`config.mk`:
```
export PLATFORM = asap7
export DESIGN_NAME = sr_drive_seq
export DESIGN_NICKNAME = d
export VERILOG_FILES = /design/src/rtl/sr_drive_seq.sv
export SDC_FILE = /design/constraint.sdc
export NUM_CORES = 1
export LEC_CHECK = 0
export ABC_AREA = 1
export ABC_CLOCK_PERIOD_IN_PS = 600
export BUFFER_PORTS_ARGS = -buffer_cell BUFx2_ASAP7_75t_R
export CORE_ASPECT_RATIO = 0.9
export CORE_MARGIN = 1
export CORE_UTILIZATION = 25
export CORNER = TC
export DETAILED_ROUTE_END_ITERATION = 8
export PLACE_DENSITY = 0.45
export SLEW_MARGIN = 20
export SYNTH_ARGS = -nofsm -noshare
export SYNTH_HDL_FRONTEND = slang
export SYNTH_SLANG_ARGS = --single-unit
```
`constraint.sdc`:
```
# times in ps, capacitances in fF
create_clock -name clk -period 600 [get_ports clk]
set_input_delay 60 -clock clk [delete_from_list [all_inputs] [get_ports clk]]
set_output_delay 60 -clock clk [all_outputs]
set_load 2 [all_outputs]
```
`src/rtl/sr_drive_seq.sv`:
```
// sr_drive_seq: non-overlapping SR latch pulse driver; define SR_FB_CHECK_EN to verify q_fb/qb_fb after each command
module sr_drive_seq #(
  parameter int PULSE_W = 2,
  parameter int GAP_W   = 1,
  parameter int CNT_W   = 4,
  parameter int CHK_TO  = 3
) (
  input  logic clk,
  input  logic rst,
  input  logic req_valid,
  input  logic req_level,
  output logic req_ready,
  output logic s,
  output logic r,
  input  logic q_fb,
  input  logic qb_fb,
  output logic busy,
  output logic done,
  output logic err
);
  typedef enum logic [1:0] {IDLE, PULSE, GAP, CHECK} state_t;
  state_t r_state, w_state_n;
  logic [CNT_W-1:0] r_cnt, w_cnt_n;
  logic r_level, w_level_n, w_s_n, w_r_n, w_done_n, w_err_n, w_end;
`ifndef SR_FB_CHECK_EN
  logic w_unused;
  assign w_unused = q_fb ^ qb_fb;
`endif
  // next state, counter and next registered outputs; s/r only ever come from one level bit so they cannot overlap
  always_comb begin
    w_state_n = r_state;
    w_cnt_n   = r_cnt;
    w_level_n = r_level;
    w_s_n     = 1'b0;
    w_r_n     = 1'b0;
    w_done_n  = 1'b0;
    w_err_n   = 1'b0;
    w_end     = 1'b0;
    case (r_state)
      IDLE: if (req_valid && req_ready) begin
        w_state_n = PULSE;
        w_cnt_n   = CNT_W'(PULSE_W - 1);
        w_level_n = req_level;
        w_s_n     = req_level;
        w_r_n     = ~req_level;
      end
      PULSE: if (r_cnt != '0) begin
        w_cnt_n = r_cnt - 1'b1;
        w_s_n   = r_level;
        w_r_n   = ~r_level;
      end else if (GAP_W != 0) begin
        w_state_n = GAP;
        w_cnt_n   = CNT_W'(GAP_W - 1);
      end else begin
        w_end = 1'b1;
      end
      GAP: if (r_cnt != '0) w_cnt_n = r_cnt - 1'b1;
      else w_end = 1'b1;
`ifdef SR_FB_CHECK_EN
      CHECK: if (q_fb == r_level && qb_fb == ~r_level) begin
        w_state_n = IDLE;
        w_done_n  = 1'b1;
      end else if (r_cnt == '0) begin
        w_state_n = IDLE;
        w_done_n  = 1'b1;
        w_err_n   = 1'b1;
      end else begin
        w_cnt_n = r_cnt - 1'b1;
      end
`endif
      default: w_state_n = IDLE;
    endcase
    if (w_end) begin
`ifdef SR_FB_CHECK_EN
      w_state_n = CHECK;
      w_cnt_n   = CNT_W'(CHK_TO - 1);
`else
      w_state_n = IDLE;
      w_done_n  = 1'b1;
`endif
    end
  end
  // state and all outputs are registered; reset aborts any command without a done
  always_ff @(posedge clk) begin
    if (rst) begin
      r_state   <= IDLE;
      r_cnt     <= '0;
      r_level   <= 1'b0;
      s         <= 1'b0;
      r         <= 1'b0;
      req_ready <= 1'b0;
      busy      <= 1'b0;
      done      <= 1'b0;
      err       <= 1'b0;
    end else begin
      r_state   <= w_state_n;
      r_cnt     <= w_cnt_n;
      r_level   <= w_level_n;
      s         <= w_s_n;
      r         <= w_r_n;
      req_ready <= w_state_n == IDLE;
      busy      <= w_state_n != IDLE;
      done      <= w_done_n;
      err       <= w_err_n;
    end
  end
endmodule

```
==> results of run 1 <==
==> layout make-up <==
type                            count  area, µm²
Clock buffer                        4     0.3353
Fill cell                         212      27.73
Inverter                           16     0.7436
Multi-Input combinational cell     55      5.876
Sequential cell                    12      3.499
Tap cell                           44      1.283
Tie cell                            1    0.04374
Timing Repair Buffer                8     0.5832
==> cells by family after synthesis <==
| group | synth area share [%] |
|---|---|
| and+or+nand+nor | 36.62 |
| AOI/OAI and AO/OA | 18.59 |
| xor gates and xnor gates | 1.549 |
| other | 0.4225 |
| buffers and inverters | 9.014 |
| DFF | 33.80 |
==> registers in the layout (all words and copies together) (netlist names) <==
register and cells:
r_level 1, req_ready 1, busy 1, r 1, done 1, r_cnt 4
r_state 2, s 1
==> synthesized netlist by cell type, drive strengths merged <==
library cell and number:
AOI22 2, OA211 1, DFFHQN 12, XOR2 1, NAND3 4, INV 16
OR2 1, AND2 3, NAND2 22, OAI21 6, TIELO 1, AND3 1
AOI21 7, BUF 2, NOR2 7
==> through the flow <==
stage          hold slack (ps)  cells  util [%]  worst slack [ps]
2_1_floorplan            64.50     86         -             366.5
3_3_place_gp             67.25    136     30.00             341.6
3_5_place_dp             67.38    136     30.00             344.6
4_1_cts                  34.46    140     30.84             345.2
5_1_grt                  33.87    140     30.84             332.4
6_report                 35.41    140     30.84             347.0
==> layout by cell type (no fill, tap or decap) <==
cell	synthesis	layout
INVx1	14	14
NOR2x1	6	6
BUFx4f	1	1
NAND2x2	2	2
DFFHQNx1	12	12
BUFx2	1	11
OAI21x1	6	6
NAND3x1	4	4
NOR2x2	1	1
AND3x1	1	1
XOR2x2	1	1
NAND2x1	20	20
OA211x2	1	1
TIELOx1	1	1
AOI22x1	2	2
AOI21x1	7	7
AND2x2	3	3
OR2x2	1	1
INVx3	1	1
INVx2	1	1
==> worst max-delay path, stage by stage, from the launching register on <==
cell      delay [ps]
DFFHQNx1          64
NAND2x2           31
INVx3             12
AOI21x1           32
NOR2x2            38
AOI21x1           34
NAND2x1           15
NAND2x1           12
==> power groups by stage <==
stage | Clock, mW | Sequential (mW) | Combinational [mW]
3_3_place_gp | 0 | 0.0353 | 0.0417
2_1_floorplan | 0 | 0.0352 | 0.0362
5_1_grt | 0.0180 | 0.0345 | 0.0439
4_1_cts | 0.0172 | 0.0343 | 0.0417
6_report | 0.0168 | 0.0342 | 0.0413
3_5_place_dp | 0 | 0.0354 | 0.0416
==> path summary, 6_finish.rpt <==
path / slack (ps) / endpoint / from / depth (start not counted)
hold / removal: 35 / r_cnt[1]$_SDFFE_PP0P_ / rst / 2
hold reg to reg: 67 / r$_SDFF_PP0_ / r_level$_SDFFE_PP0P_ / 2
setup / recovery: 347 / r_cnt[2]$_SDFFE_PP0P_ / r_cnt[3]$_SDFFE_PP0P_ / 7
setup reg to reg: 347 / r_cnt[2]$_SDFFE_PP0P_ / r_cnt[3]$_SDFFE_PP0P_ / 7
==> metal layers <==
metal  track usage (%)  vias up
M7                   0        -
M6                   0        0
M5              0.9058        0
M4               2.083       10
M3               5.280       22
M2               6.961      343
M1                   -      281
==> key figures, run 1 <==
Yosys
  • Seq/Total Area, Yosys: 33.80%
  • Top cell type's share of synthesized area: 33.80%
  • Dominant cell type by area after synthesis: DFFHQNx1
  • Cells after synthesis: 86
  • Ranking of synthesized cells by area: DFFHQNx1, NAND2x1, AOI21x1
  • Syn Std Cell Area: 10.35 µm²
  • Number of synthesized register bits: 12
  • Ys Warns: 1
  • Yosys cell types: 20
  • Mapped Nets: 92
  • Mean Syn Cell Area: 0.1204 µm²

Global route
  • Global-route total usage across every layer: 3.081%
  • Largest net degree at the start of global routing: 9
  • First-pass GRT wire length: 274 µm
  • Grt ovf: 0
  • Vias in the first global route: 643

Pwr
  • Logic pwr share: 44.7%
  • Switching power: 0.03919 mW
  • P_leak: 9.718 nW
  • Power Total: 0.09241 mW
  • Power Density: 7474 nW/µm²
  • Pint: 0.05321 mW
  • Worst VDD drop: 1.377 mV
  • Clk pwr share: 18.2%
  • Switching share of power: 42.41%
  • Sequential Power Share: 37.0%

Cells and area
  • Final Net Count: 103
  • Share of layout cells above drive strength 1: 23.96%
  • Design area: 12.36 µm²
  • ANT cells: 0
  • Synth-to-Final Area Change: 19.43%

Clock tree
  • Clk sinks: 12
  • CTS Buffer Depth: 2
  • CTS Buf Count: 3
  • Setup Buffers After CTS: 0
  • Root buffer cell: BUFx2
  • Worst-skew pair later-pin latency: 43 ps
  • PostCTS Resize Cnt: 0
  • CTS Hold Bufs: 0
  • Clock Pin Slew Worst Setup and Hold Paths: 26 ps
  • CTS tree: done
  • Htree depth: 1

Drt
  • Routed Antenna Nets: 0
  • Total Wirelength: 151 µm
  • Top Layer Used: M5
  • DR WL M4: 12 µm
  • Average routed wire per standard cell: 1.079 µm
  • Iter 0 DRT Violations: 18
  • M3 wire length: 65 µm
  • Routed M2 length: 68 µm
  • Via count: 656
  • Residual DRC: 0
  • Via-per-instance ratio: 4.686
  • Detailed Routing Iterations Pass 1: 2

Die
  • Die W: 8.782 µm
  • Initial Util: 25.82%
  • # rows: 22
  • Die Span Y: 8.104 µm
  • Num ports: 12
  • Core ar.: 40.10 µm²
  • Die area: 71.17 µm²

Timing
  • Fin. Hold Viols: 0
  • Setup TNS: 0 ps
  • Worst slew pin tran: 82.98 ps
  • Clock Skews: 3.381 ps
  • Period utilisation layout: 42.16%
  • Final min period: 253.0 ps
  • Rel. slew slack: 74.07%
  • Final slew viol count: 0
  • F_max: 3953 MHz
  • RSZ-0062 raised after global routing: no
  • # setup viols final: 0

Worst setup path
  • CP Max Fanout: 8
  • CP Class: reg -> reg
  • CP arrival: 283 ps
  • Setup crit end kind: flop
  • Crit start category: flop
  • Required time worst endpoint: 630 ps

Placement
  • Final Wtd Congestion: 0.4597
  • Area after DPL: 12.03 µm²
  • Port Buffers: 8
  • Post-DP HPWL: 124 µm

Min path
  • Worst min-delay path class: in -> reg

Status
  • Status: finished clean

Flow run
  • Max Cap Viol: 0
(Power assumes the default switching activity.)
==> run 2: changes to the inputs <==
- ABC_CLOCK_PERIOD_IN_PS: 600 -> 250
- clock period: 600 -> 250 ps (I/O delays scaled with it)
==> run 2 against run 1 <==
Die area unchanged; routed wire length up 0.66%; design area up 3.5%; worst setup slack worse by 330 ps.
==> key figures, run 2 (same netlist as run 1, synthesis figures left out) <==
Min path
  • Min-delay src: rst (unchanged)
  • Worst min-delay path class: in -> reg (unchanged)
  • Worst Hold Endpoint: r_cnt[1]$_SDFFE_PP0P_ (unchanged)
  • Worst hold path depth: 2 (unchanged)

Clock tree
  • CTS tree: done (unchanged)
  • CTS Buf Count: 3 (unchanged)
  • Clock Pin Slew Worst Setup and Hold Paths: 24 ps (was 26 ps)
  • CTS Buffer Depth: 2 (unchanged)
  • Root buffer cell: BUFx2 (unchanged)
  • Clk sinks: 12 (unchanged)
  • CTS Hold Bufs: 0 (unchanged)
  • Worst-skew pair later-pin latency: 41 ps (was 43 ps)
  • Setup Buffers After CTS: 0 (unchanged)
  • PostCTS Resize Cnt: 0 (unchanged)
  • Htree depth: 1 (unchanged)

Timing
  • Final hold slack: 1.990 ps (was 35.41 ps)
  • Fin. Hold Viols: 0 (unchanged)
  • # setup viols final: 0 (unchanged)
  • Final min period: 232.7 ps (was 253.0 ps)
  • RSZ-0062 raised after global routing: no (unchanged)
  • Period utilisation layout: 93.07% (was 42.16%)
  • Worst slew pin tran: 59.41 ps (was 82.98 ps)
  • Rel. slew slack: 81.43% (was 74.07%)
  • Setup TNS: 0 ps (unchanged)
  • Clock Skews: 2.650 ps (was 3.381 ps)
  • Final slew viol count: 0 (unchanged)
  • F_max: 4298 MHz (was 3953 MHz)

Worst setup path
  • Crit start category: flop (unchanged)
  • RR Startpoint: r_state[1]$_SDFF_PP0_ (was r_cnt[3]$_SDFFE_PP0P_)
  • Required time worst endpoint: 280 ps (was 630 ps)
  • CP Max Fanout: 5 (was 8)
  • R2R Setup Slk: 17 ps (was 347 ps)
  • Reg2reg path depth: 7 (unchanged)
  • Setup crit end kind: flop (unchanged)
  • FF-to-FF End: r_cnt[3]$_SDFFE_PP0P_ (was r_cnt[2]$_SDFFE_PP0P_)
  • CP arrival: 263 ps (was 283 ps)
  • CP Class: reg -> reg (unchanged)

Global route
  • First-pass GRT wire length: 265 µm (was 274 µm)
  • Vias in the first global route: 664 (was 643)
  • Global-route total usage across every layer: 2.978% (was 3.081%)
  • Grt ovf: 0 (unchanged)
  • Largest net degree at the start of global routing: 8 (was 9)

Cells and area
  • Share of layout cells above drive strength 1: 27.72% (was 23.96%)
  • Final Net Count: 108 (was 103)
  • Synth-to-Final Area Change: 23.66% (was 19.43%)
  • ANT cells: 0 (unchanged)
  • Top Registers: r_cnt x4, r_state x2 (unchanged)
  • Most common cell after layout, fill and taps aside: NAND2x1 (unchanged)
  • Utilization after layout: 31.93% (was 30.84%)
  • Reg with most FFs: r_cnt (unchanged)
  • Filler instances: 204 (was 212)
  • Most frequent cells in the layout: NAND2x1, INVx1, DFFHQNx1 (unchanged)
  • Design area: 12.80 µm² (was 12.36 µm²)
  • Max FFs per register: 4 (unchanged)

Drt
  • Iter 0 DRT Violations: 23 (was 18)
  • DR WL M4: 12 µm (unchanged)
  • Detailed Routing Iterations Pass 1: 2 (unchanged)
  • Routed Antenna Nets: 0 (unchanged)
  • Via-per-instance ratio: 4.345 (was 4.686)
  • Via count: 630 (was 656)
  • Routed M2 length: 65 µm (was 68 µm)
  • Residual DRC: 0 (unchanged)
  • M3 wire length: 69 µm (was 65 µm)
  • Average routed wire per standard cell: 1.048 µm (was 1.079 µm)
  • Total Wirelength: 152 µm (was 151 µm)

Die
  • Die W: 8.782 µm (unchanged)
  • Num ports: 12 (unchanged)
  • Die area: 71.17 µm² (unchanged)
  • Initial Util: 25.82% (unchanged)
  • Core ar.: 40.10 µm² (unchanged)
  • Die Span Y: 8.104 µm (unchanged)
  • # rows: 22 (unchanged)

Pwr
  • Power Density: 17740 nW/µm² (was 7474 nW/µm²)
  • Worst VDD drop: 3.666 mV (was 1.377 mV)
  • Power Total: 0.2271 mW (was 0.09241 mW)
  • P_leak: 10.57 nW (was 9.718 nW)

Placement
  • Area after DPL: 12.47 µm² (was 12.03 µm²)
  • Post-DP HPWL: 127.6 µm (was 124 µm)
  • Final Wtd Congestion: 0.4564 (was 0.4597)
  • Port Buffers: 8 (unchanged)

Status
  • Status: finished clean (unchanged)

Flow run
  • Max Cap Viol: 0 (unchanged)
==> run 2: cell count changes in the layout (fill, tap and decap cells not counted) <==
cell   delta
BUFx3     +5
==> run 2: metrics by stage <==
step | setup slack, ps | cells
finish | 17.33 | 145
detailed placement | 12.63 | 141
floorplan | 16.48 | 86
CTS | 14.42 | 145
global route | 6.874 | 145
global placement | 14.44 | 141
==> run 2: worst max-delay path, stage by stage (launching register included) <==
cell and delay (ps):
DFFHQNx1 71, AND2x2 33, NAND2x1 14, INVx1 20, NOR2x2 22, BUFx3 30
NAND3x1 14, NAND2x1 16
==> run 2: routing by layer <==
layer	GRT usage, %	share of wire, %	up-vias
M1	-	-	291
M2	6.114	43	310
M3	5.501	45	19
M4	2.025	7.9	10
M5	1.027	3.3	0
M6	0	0	0
M7	0	0	-
==> run 2: how the worst max path moves through the flow <==
stage	start	endpoint	slack (ps)	cells after the start
4_1_cts	r_state[1]$_SDFF_PP0_	r_cnt[3]$_SDFFE_PP0P_	14	7
3_5_place_dp	r_state[1]$_SDFF_PP0_	r_cnt[2]$_SDFFE_PP0P_	13	7
2_1_floorplan	r_cnt[3]$_SDFFE_PP0P_	r_cnt[0]$_SDFFE_PP0P_	16	7
5_1_grt	r_state[1]$_SDFF_PP0_	r_cnt[3]$_SDFFE_PP0P_	7	7
3_3_place_gp	r_state[1]$_SDFF_PP0_	r_cnt[2]$_SDFFE_PP0P_	14	7
6_report	r_state[1]$_SDFF_PP0_	r_cnt[3]$_SDFFE_PP0P_	17	7
==> run 2: layout make-up <==
type | count | area [µm²] | share of cell area [%]
Inverter | 16 | 0.7436 | 5.809
Tap cell | 44 | 1.283 | 10.02
Clock buffer | 4 | 0.3353 | 2.620
Tie cell | 1 | 0.04374 | 0.3417
Multi-Input combinational cell | 55 | 5.876 | 45.90
Sequential cell | 12 | 3.499 | 27.33
Timing Repair Buffer | 13 | 1.021 | 7.973
==> run 2: report_power, final <==
part	switching [mW]	internal, mW	total [mW]
Clock	0.0195	0.0196	0.0391
Combinational	0.0669	0.0391	0.106
Sequential	0.00684	0.0751	0.0820
Total	0.0932	0.134	0.227
==> run 3: changes to the inputs <==
- ABC_CLOCK_PERIOD_IN_PS: 250 -> 210
- CORE_UTILIZATION: 25 -> 30
- PLACE_DENSITY: 0.45 -> 0.53
- clock period: 250 -> 210 ps (I/O delays scaled with it)
==> run 3 against run 2 <==
The run now ends with negative setup slack unresolved; combinational power increased by 59%; die area is 13% lower; global-route usage rose by 0.76 points; highest routed layer unchanged; critical path depth up 1; non-clock buffer count up 19; routed wire length up 9.2%; sequential cell count is the same.
==> key figures, run 3 (same netlist as run 1, synthesis figures left out) <==
Clock tree
  • CTS Buf Count: 3 (unchanged)
  • Htree depth: 1 (unchanged)
  • Clock Pin Slew Worst Setup and Hold Paths: 25 ps (was 24 ps)
  • Worst-skew pair later-pin latency: 42 ps (was 41 ps)
  • Clk sinks: 12 (unchanged)
  • CTS Buffer Depth: 2 (unchanged)
  • Root buffer cell: BUFx2 (unchanged)
  • CTS tree: done (unchanged)

Die
  • Core ar.: 33.24 µm² (was 40.10 µm²)
  • Die Span Y: 7.572 µm (was 8.104 µm)
  • Die area: 62.02 µm² (was 71.17 µm²)
  • Initial Util: 31.14% (was 25.82%)
  • # rows: 20 (was 22)
  • Die W: 8.191 µm (was 8.782 µm)
  • Num ports: 12 (unchanged)

Drt
  • Iter 0 DRT Violations: 17 (was 23)
  • DR WL M4: 10 µm (was 12 µm)
  • Detailed Routing Iterations Pass 1: 2 (unchanged)
  • Total Wirelength: 166 µm (was 152 µm)
  • Residual DRC: 0 (unchanged)
  • Routed M2 length: 69 µm (was 65 µm)
  • M3 wire length: 75 µm (was 69 µm)
  • Via count: 736 (was 630)
  • Average routed wire per standard cell: 1.038 µm (was 1.048 µm)
  • Via-per-instance ratio: 4.600 (was 4.345)
  • Routed Antenna Nets: 0 (unchanged)

Timing
  • Worst slew pin tran: 58.39 ps (was 59.41 ps)
  • RSZ-0062 raised after global routing: yes (was no)
  • Worst setup margin: -7.613 ps (was 17.33 ps)
  • Clock Skews: 2.945 ps (was 2.650 ps)
  • # setup viols final: 7 (was 0)
  • Final min period: 217.6 ps (was 232.7 ps)
  • Period utilisation layout: 103.6% (was 93.07%)
  • Final slew viol count: 0 (unchanged)
  • F_max: 4595 MHz (was 4298 MHz)
  • Fin. Hold Viols: 0 (unchanged)
  • Setup TNS: -32.37 ps (was 0 ps)
  • Rel. slew slack: 81.75% (was 81.43%)

Global route
  • Grt ovf: 0 (unchanged)
  • Global-route total usage across every layer: 3.741% (was 2.978%)
  • Largest net degree at the start of global routing: 8 (unchanged)
  • First-pass GRT wire length: 277 µm (was 265 µm)
  • Vias in the first global route: 668 (was 664)

Placement
  • Port Buffers: 8 (unchanged)
  • Area after DPL: 13.52 µm² (was 12.47 µm²)
  • Final Wtd Congestion: 0.4586 (was 0.4564)
  • Post-DP HPWL: 128.8 µm (was 127.6 µm)

Worst setup path
  • CP arrival: 249 ps (was 263 ps)
  • Buffers and inverters on the worst path: 2 (unchanged)
  • CP cell instances: BUFx3 -> NAND2x2 -> AOI21x1 -> BUFx3 -> NOR2x1 -> OAI21x1 -> NAND2x1 -> NAND2x1 (was AND2x2 -> NAND2x1 -> INVx1 -> NOR2x2 -> BUFx3 -> NAND3x1 -> NAND2x1)
  • Crit start category: flop (unchanged)
  • Crit path largest cell delay: 65 ps (was 71 ps)
  • Critical Path Slowest Stage Cell: DFFHQNx1 (unchanged)
  • Setup crit end kind: flop (unchanged)
  • Required time worst endpoint: 241 ps (was 280 ps)
  • CP Class: reg -> reg (unchanged)
  • Reg2reg path depth: 8 (was 7)
  • Top delay family on crit path: flip-flops (was simple AND/OR/NAND/NOR gates)
  • R2R Setup Slk: -8 ps (was 17 ps)
  • RR Startpoint: r_state[1]$_SDFF_PP0_ (unchanged)
  • CP Max Fanout: 4 (was 5)
  • FF-to-FF End: r_cnt[0]$_SDFFE_PP0P_ (was r_cnt[3]$_SDFFE_PP0P_)

Cells and area
  • Top Registers: r_cnt x4, r_state x2 (unchanged)
  • Max FFs per register: 4 (unchanged)
  • Reg with most FFs: r_cnt (unchanged)
  • ANT cells: 0 (unchanged)
  • Utilization after layout: 44.39% (was 31.93%)
  • Filler instances: 178 (was 204)
  • Most frequent cells in the layout: NAND2x1, BUFx3, INVx1, BUFx2, DFFHQNx1 (was NAND2x1, INVx1, DFFHQNx1)
  • Design area: 14.76 µm² (was 12.80 µm²)
  • Synth-to-Final Area Change: 42.53% (was 23.66%)
  • Most common cell after layout, fill and taps aside: NAND2x1 (unchanged)
  • Final Net Count: 127 (was 108)
  • Share of layout cells above drive strength 1: 41.67% (was 27.72%)

Status
  • Status: finished, violations left (was finished clean)
  • Failing checks: negative setup slack

Pwr
  • Power Density: 21320 nW/µm² (was 17740 nW/µm²)
  • Power Total: 0.3145 mW (was 0.2271 mW)
  • P_leak: 14.52 nW (was 10.57 nW)
  • Worst VDD drop: 3.841 mV (was 3.666 mV)

Min path
  • Worst Hold Endpoint: r_cnt[1]$_SDFFE_PP0P_ (unchanged)
  • Worst min-delay path class: in -> reg (unchanged)
  • Min-delay src: rst (unchanged)
  • Worst hold path depth: 3 (was 2)

Flow run
  • Max Cap Viol: 0 (unchanged)
-- run 3: cell count changes in the layout (fill, tap and decap cells not counted) --
cell / before / now
INVx2: 1 / 2
BUFx3: 5 / 18
NOR2x2: 1 / 2
INVx1: 14 / 13
BUFx6f: 0 / 4
BUFx2: 11 / 13
NOR2x1: 6 / 5
NAND3x2: 0 / 1
NAND3x1: 4 / 3
-- run 3: cell type report --
cell class,count,area [µm²],share of cell area (%)
inverters,16,0.7582,5.138
repair buffers,32,2.887,19.57
clock buffers,4,0.3353,2.273
flip-flops and latches,12,3.499,23.72
tie cells,1,0.04374,0.2964
multi-input cells,55,6.065,41.11
well taps,40,1.166,7.905
-- run 3: what timing repair did --
action / in CTS / in global routing
setup buffers: 4 / 2
gates cloned: 0 / 0
pin swaps: 6 / 6
hold buffers: 1 / 1
endpoints found under the hold margin: 3 / 1
setup endpoints to repair: 6 / 7
gates resized for setup: 2 / 3
-- run 3: worst min-delay path, stage by stage --
cell	delay [ps]
BUFx2	13
BUFx2	25
AOI21x1	11
-- run 3: how the worst max path moves through the flow --
stage                           from               endpoint  cells past startpoint
2_1_floorplan  r_cnt[3]$_SDFFE_PP0P_  r_cnt[0]$_SDFFE_PP0P_                      7
3_3_place_gp   r_state[1]$_SDFF_PP0_  r_cnt[2]$_SDFFE_PP0P_                      7
3_5_place_dp   r_state[1]$_SDFF_PP0_  r_cnt[0]$_SDFFE_PP0P_                      7
4_1_cts        r_state[1]$_SDFF_PP0_  r_cnt[2]$_SDFFE_PP0P_                      7
5_1_grt        r_state[1]$_SDFF_PP0_  r_cnt[2]$_SDFFE_PP0P_                      7
6_report       r_state[1]$_SDFF_PP0_  r_cnt[0]$_SDFFE_PP0P_                      8
-- run 3: power breakdown --
| part | internal (mW) | switching, mW |
|---|---|---|
| clock network | 0.0233 | 0.0249 |
| registers | 0.0894 | 0.00757 |
| logic | 0.0774 | 0.0919 |
-- run 3: stage by stage --
step | cells | hold WS (ps) | setup slack (ps)
2_1_floorplan | 86 | 30.79 | -23.52
3_3_place_gp | 149 | 46.00 | -19.26
3_5_place_dp | 149 | 46.30 | -17.56
4_1_cts | 158 | 1.361 | -8.280
5_1_grt | 160 | 10.18 | -17.78
6_report | 160 | 11.80 | -7.613
-- run 3: metal layers --
layer	vias to the layer above	part of all wire (%)	global-route usage, %
M1	328	-	-
M2	378	42	7.863
M3	23	45	6.398
M4	7	6.0	1.266
M5	0	6.0	3.208
M6	0	0	0
M7	-	0	0
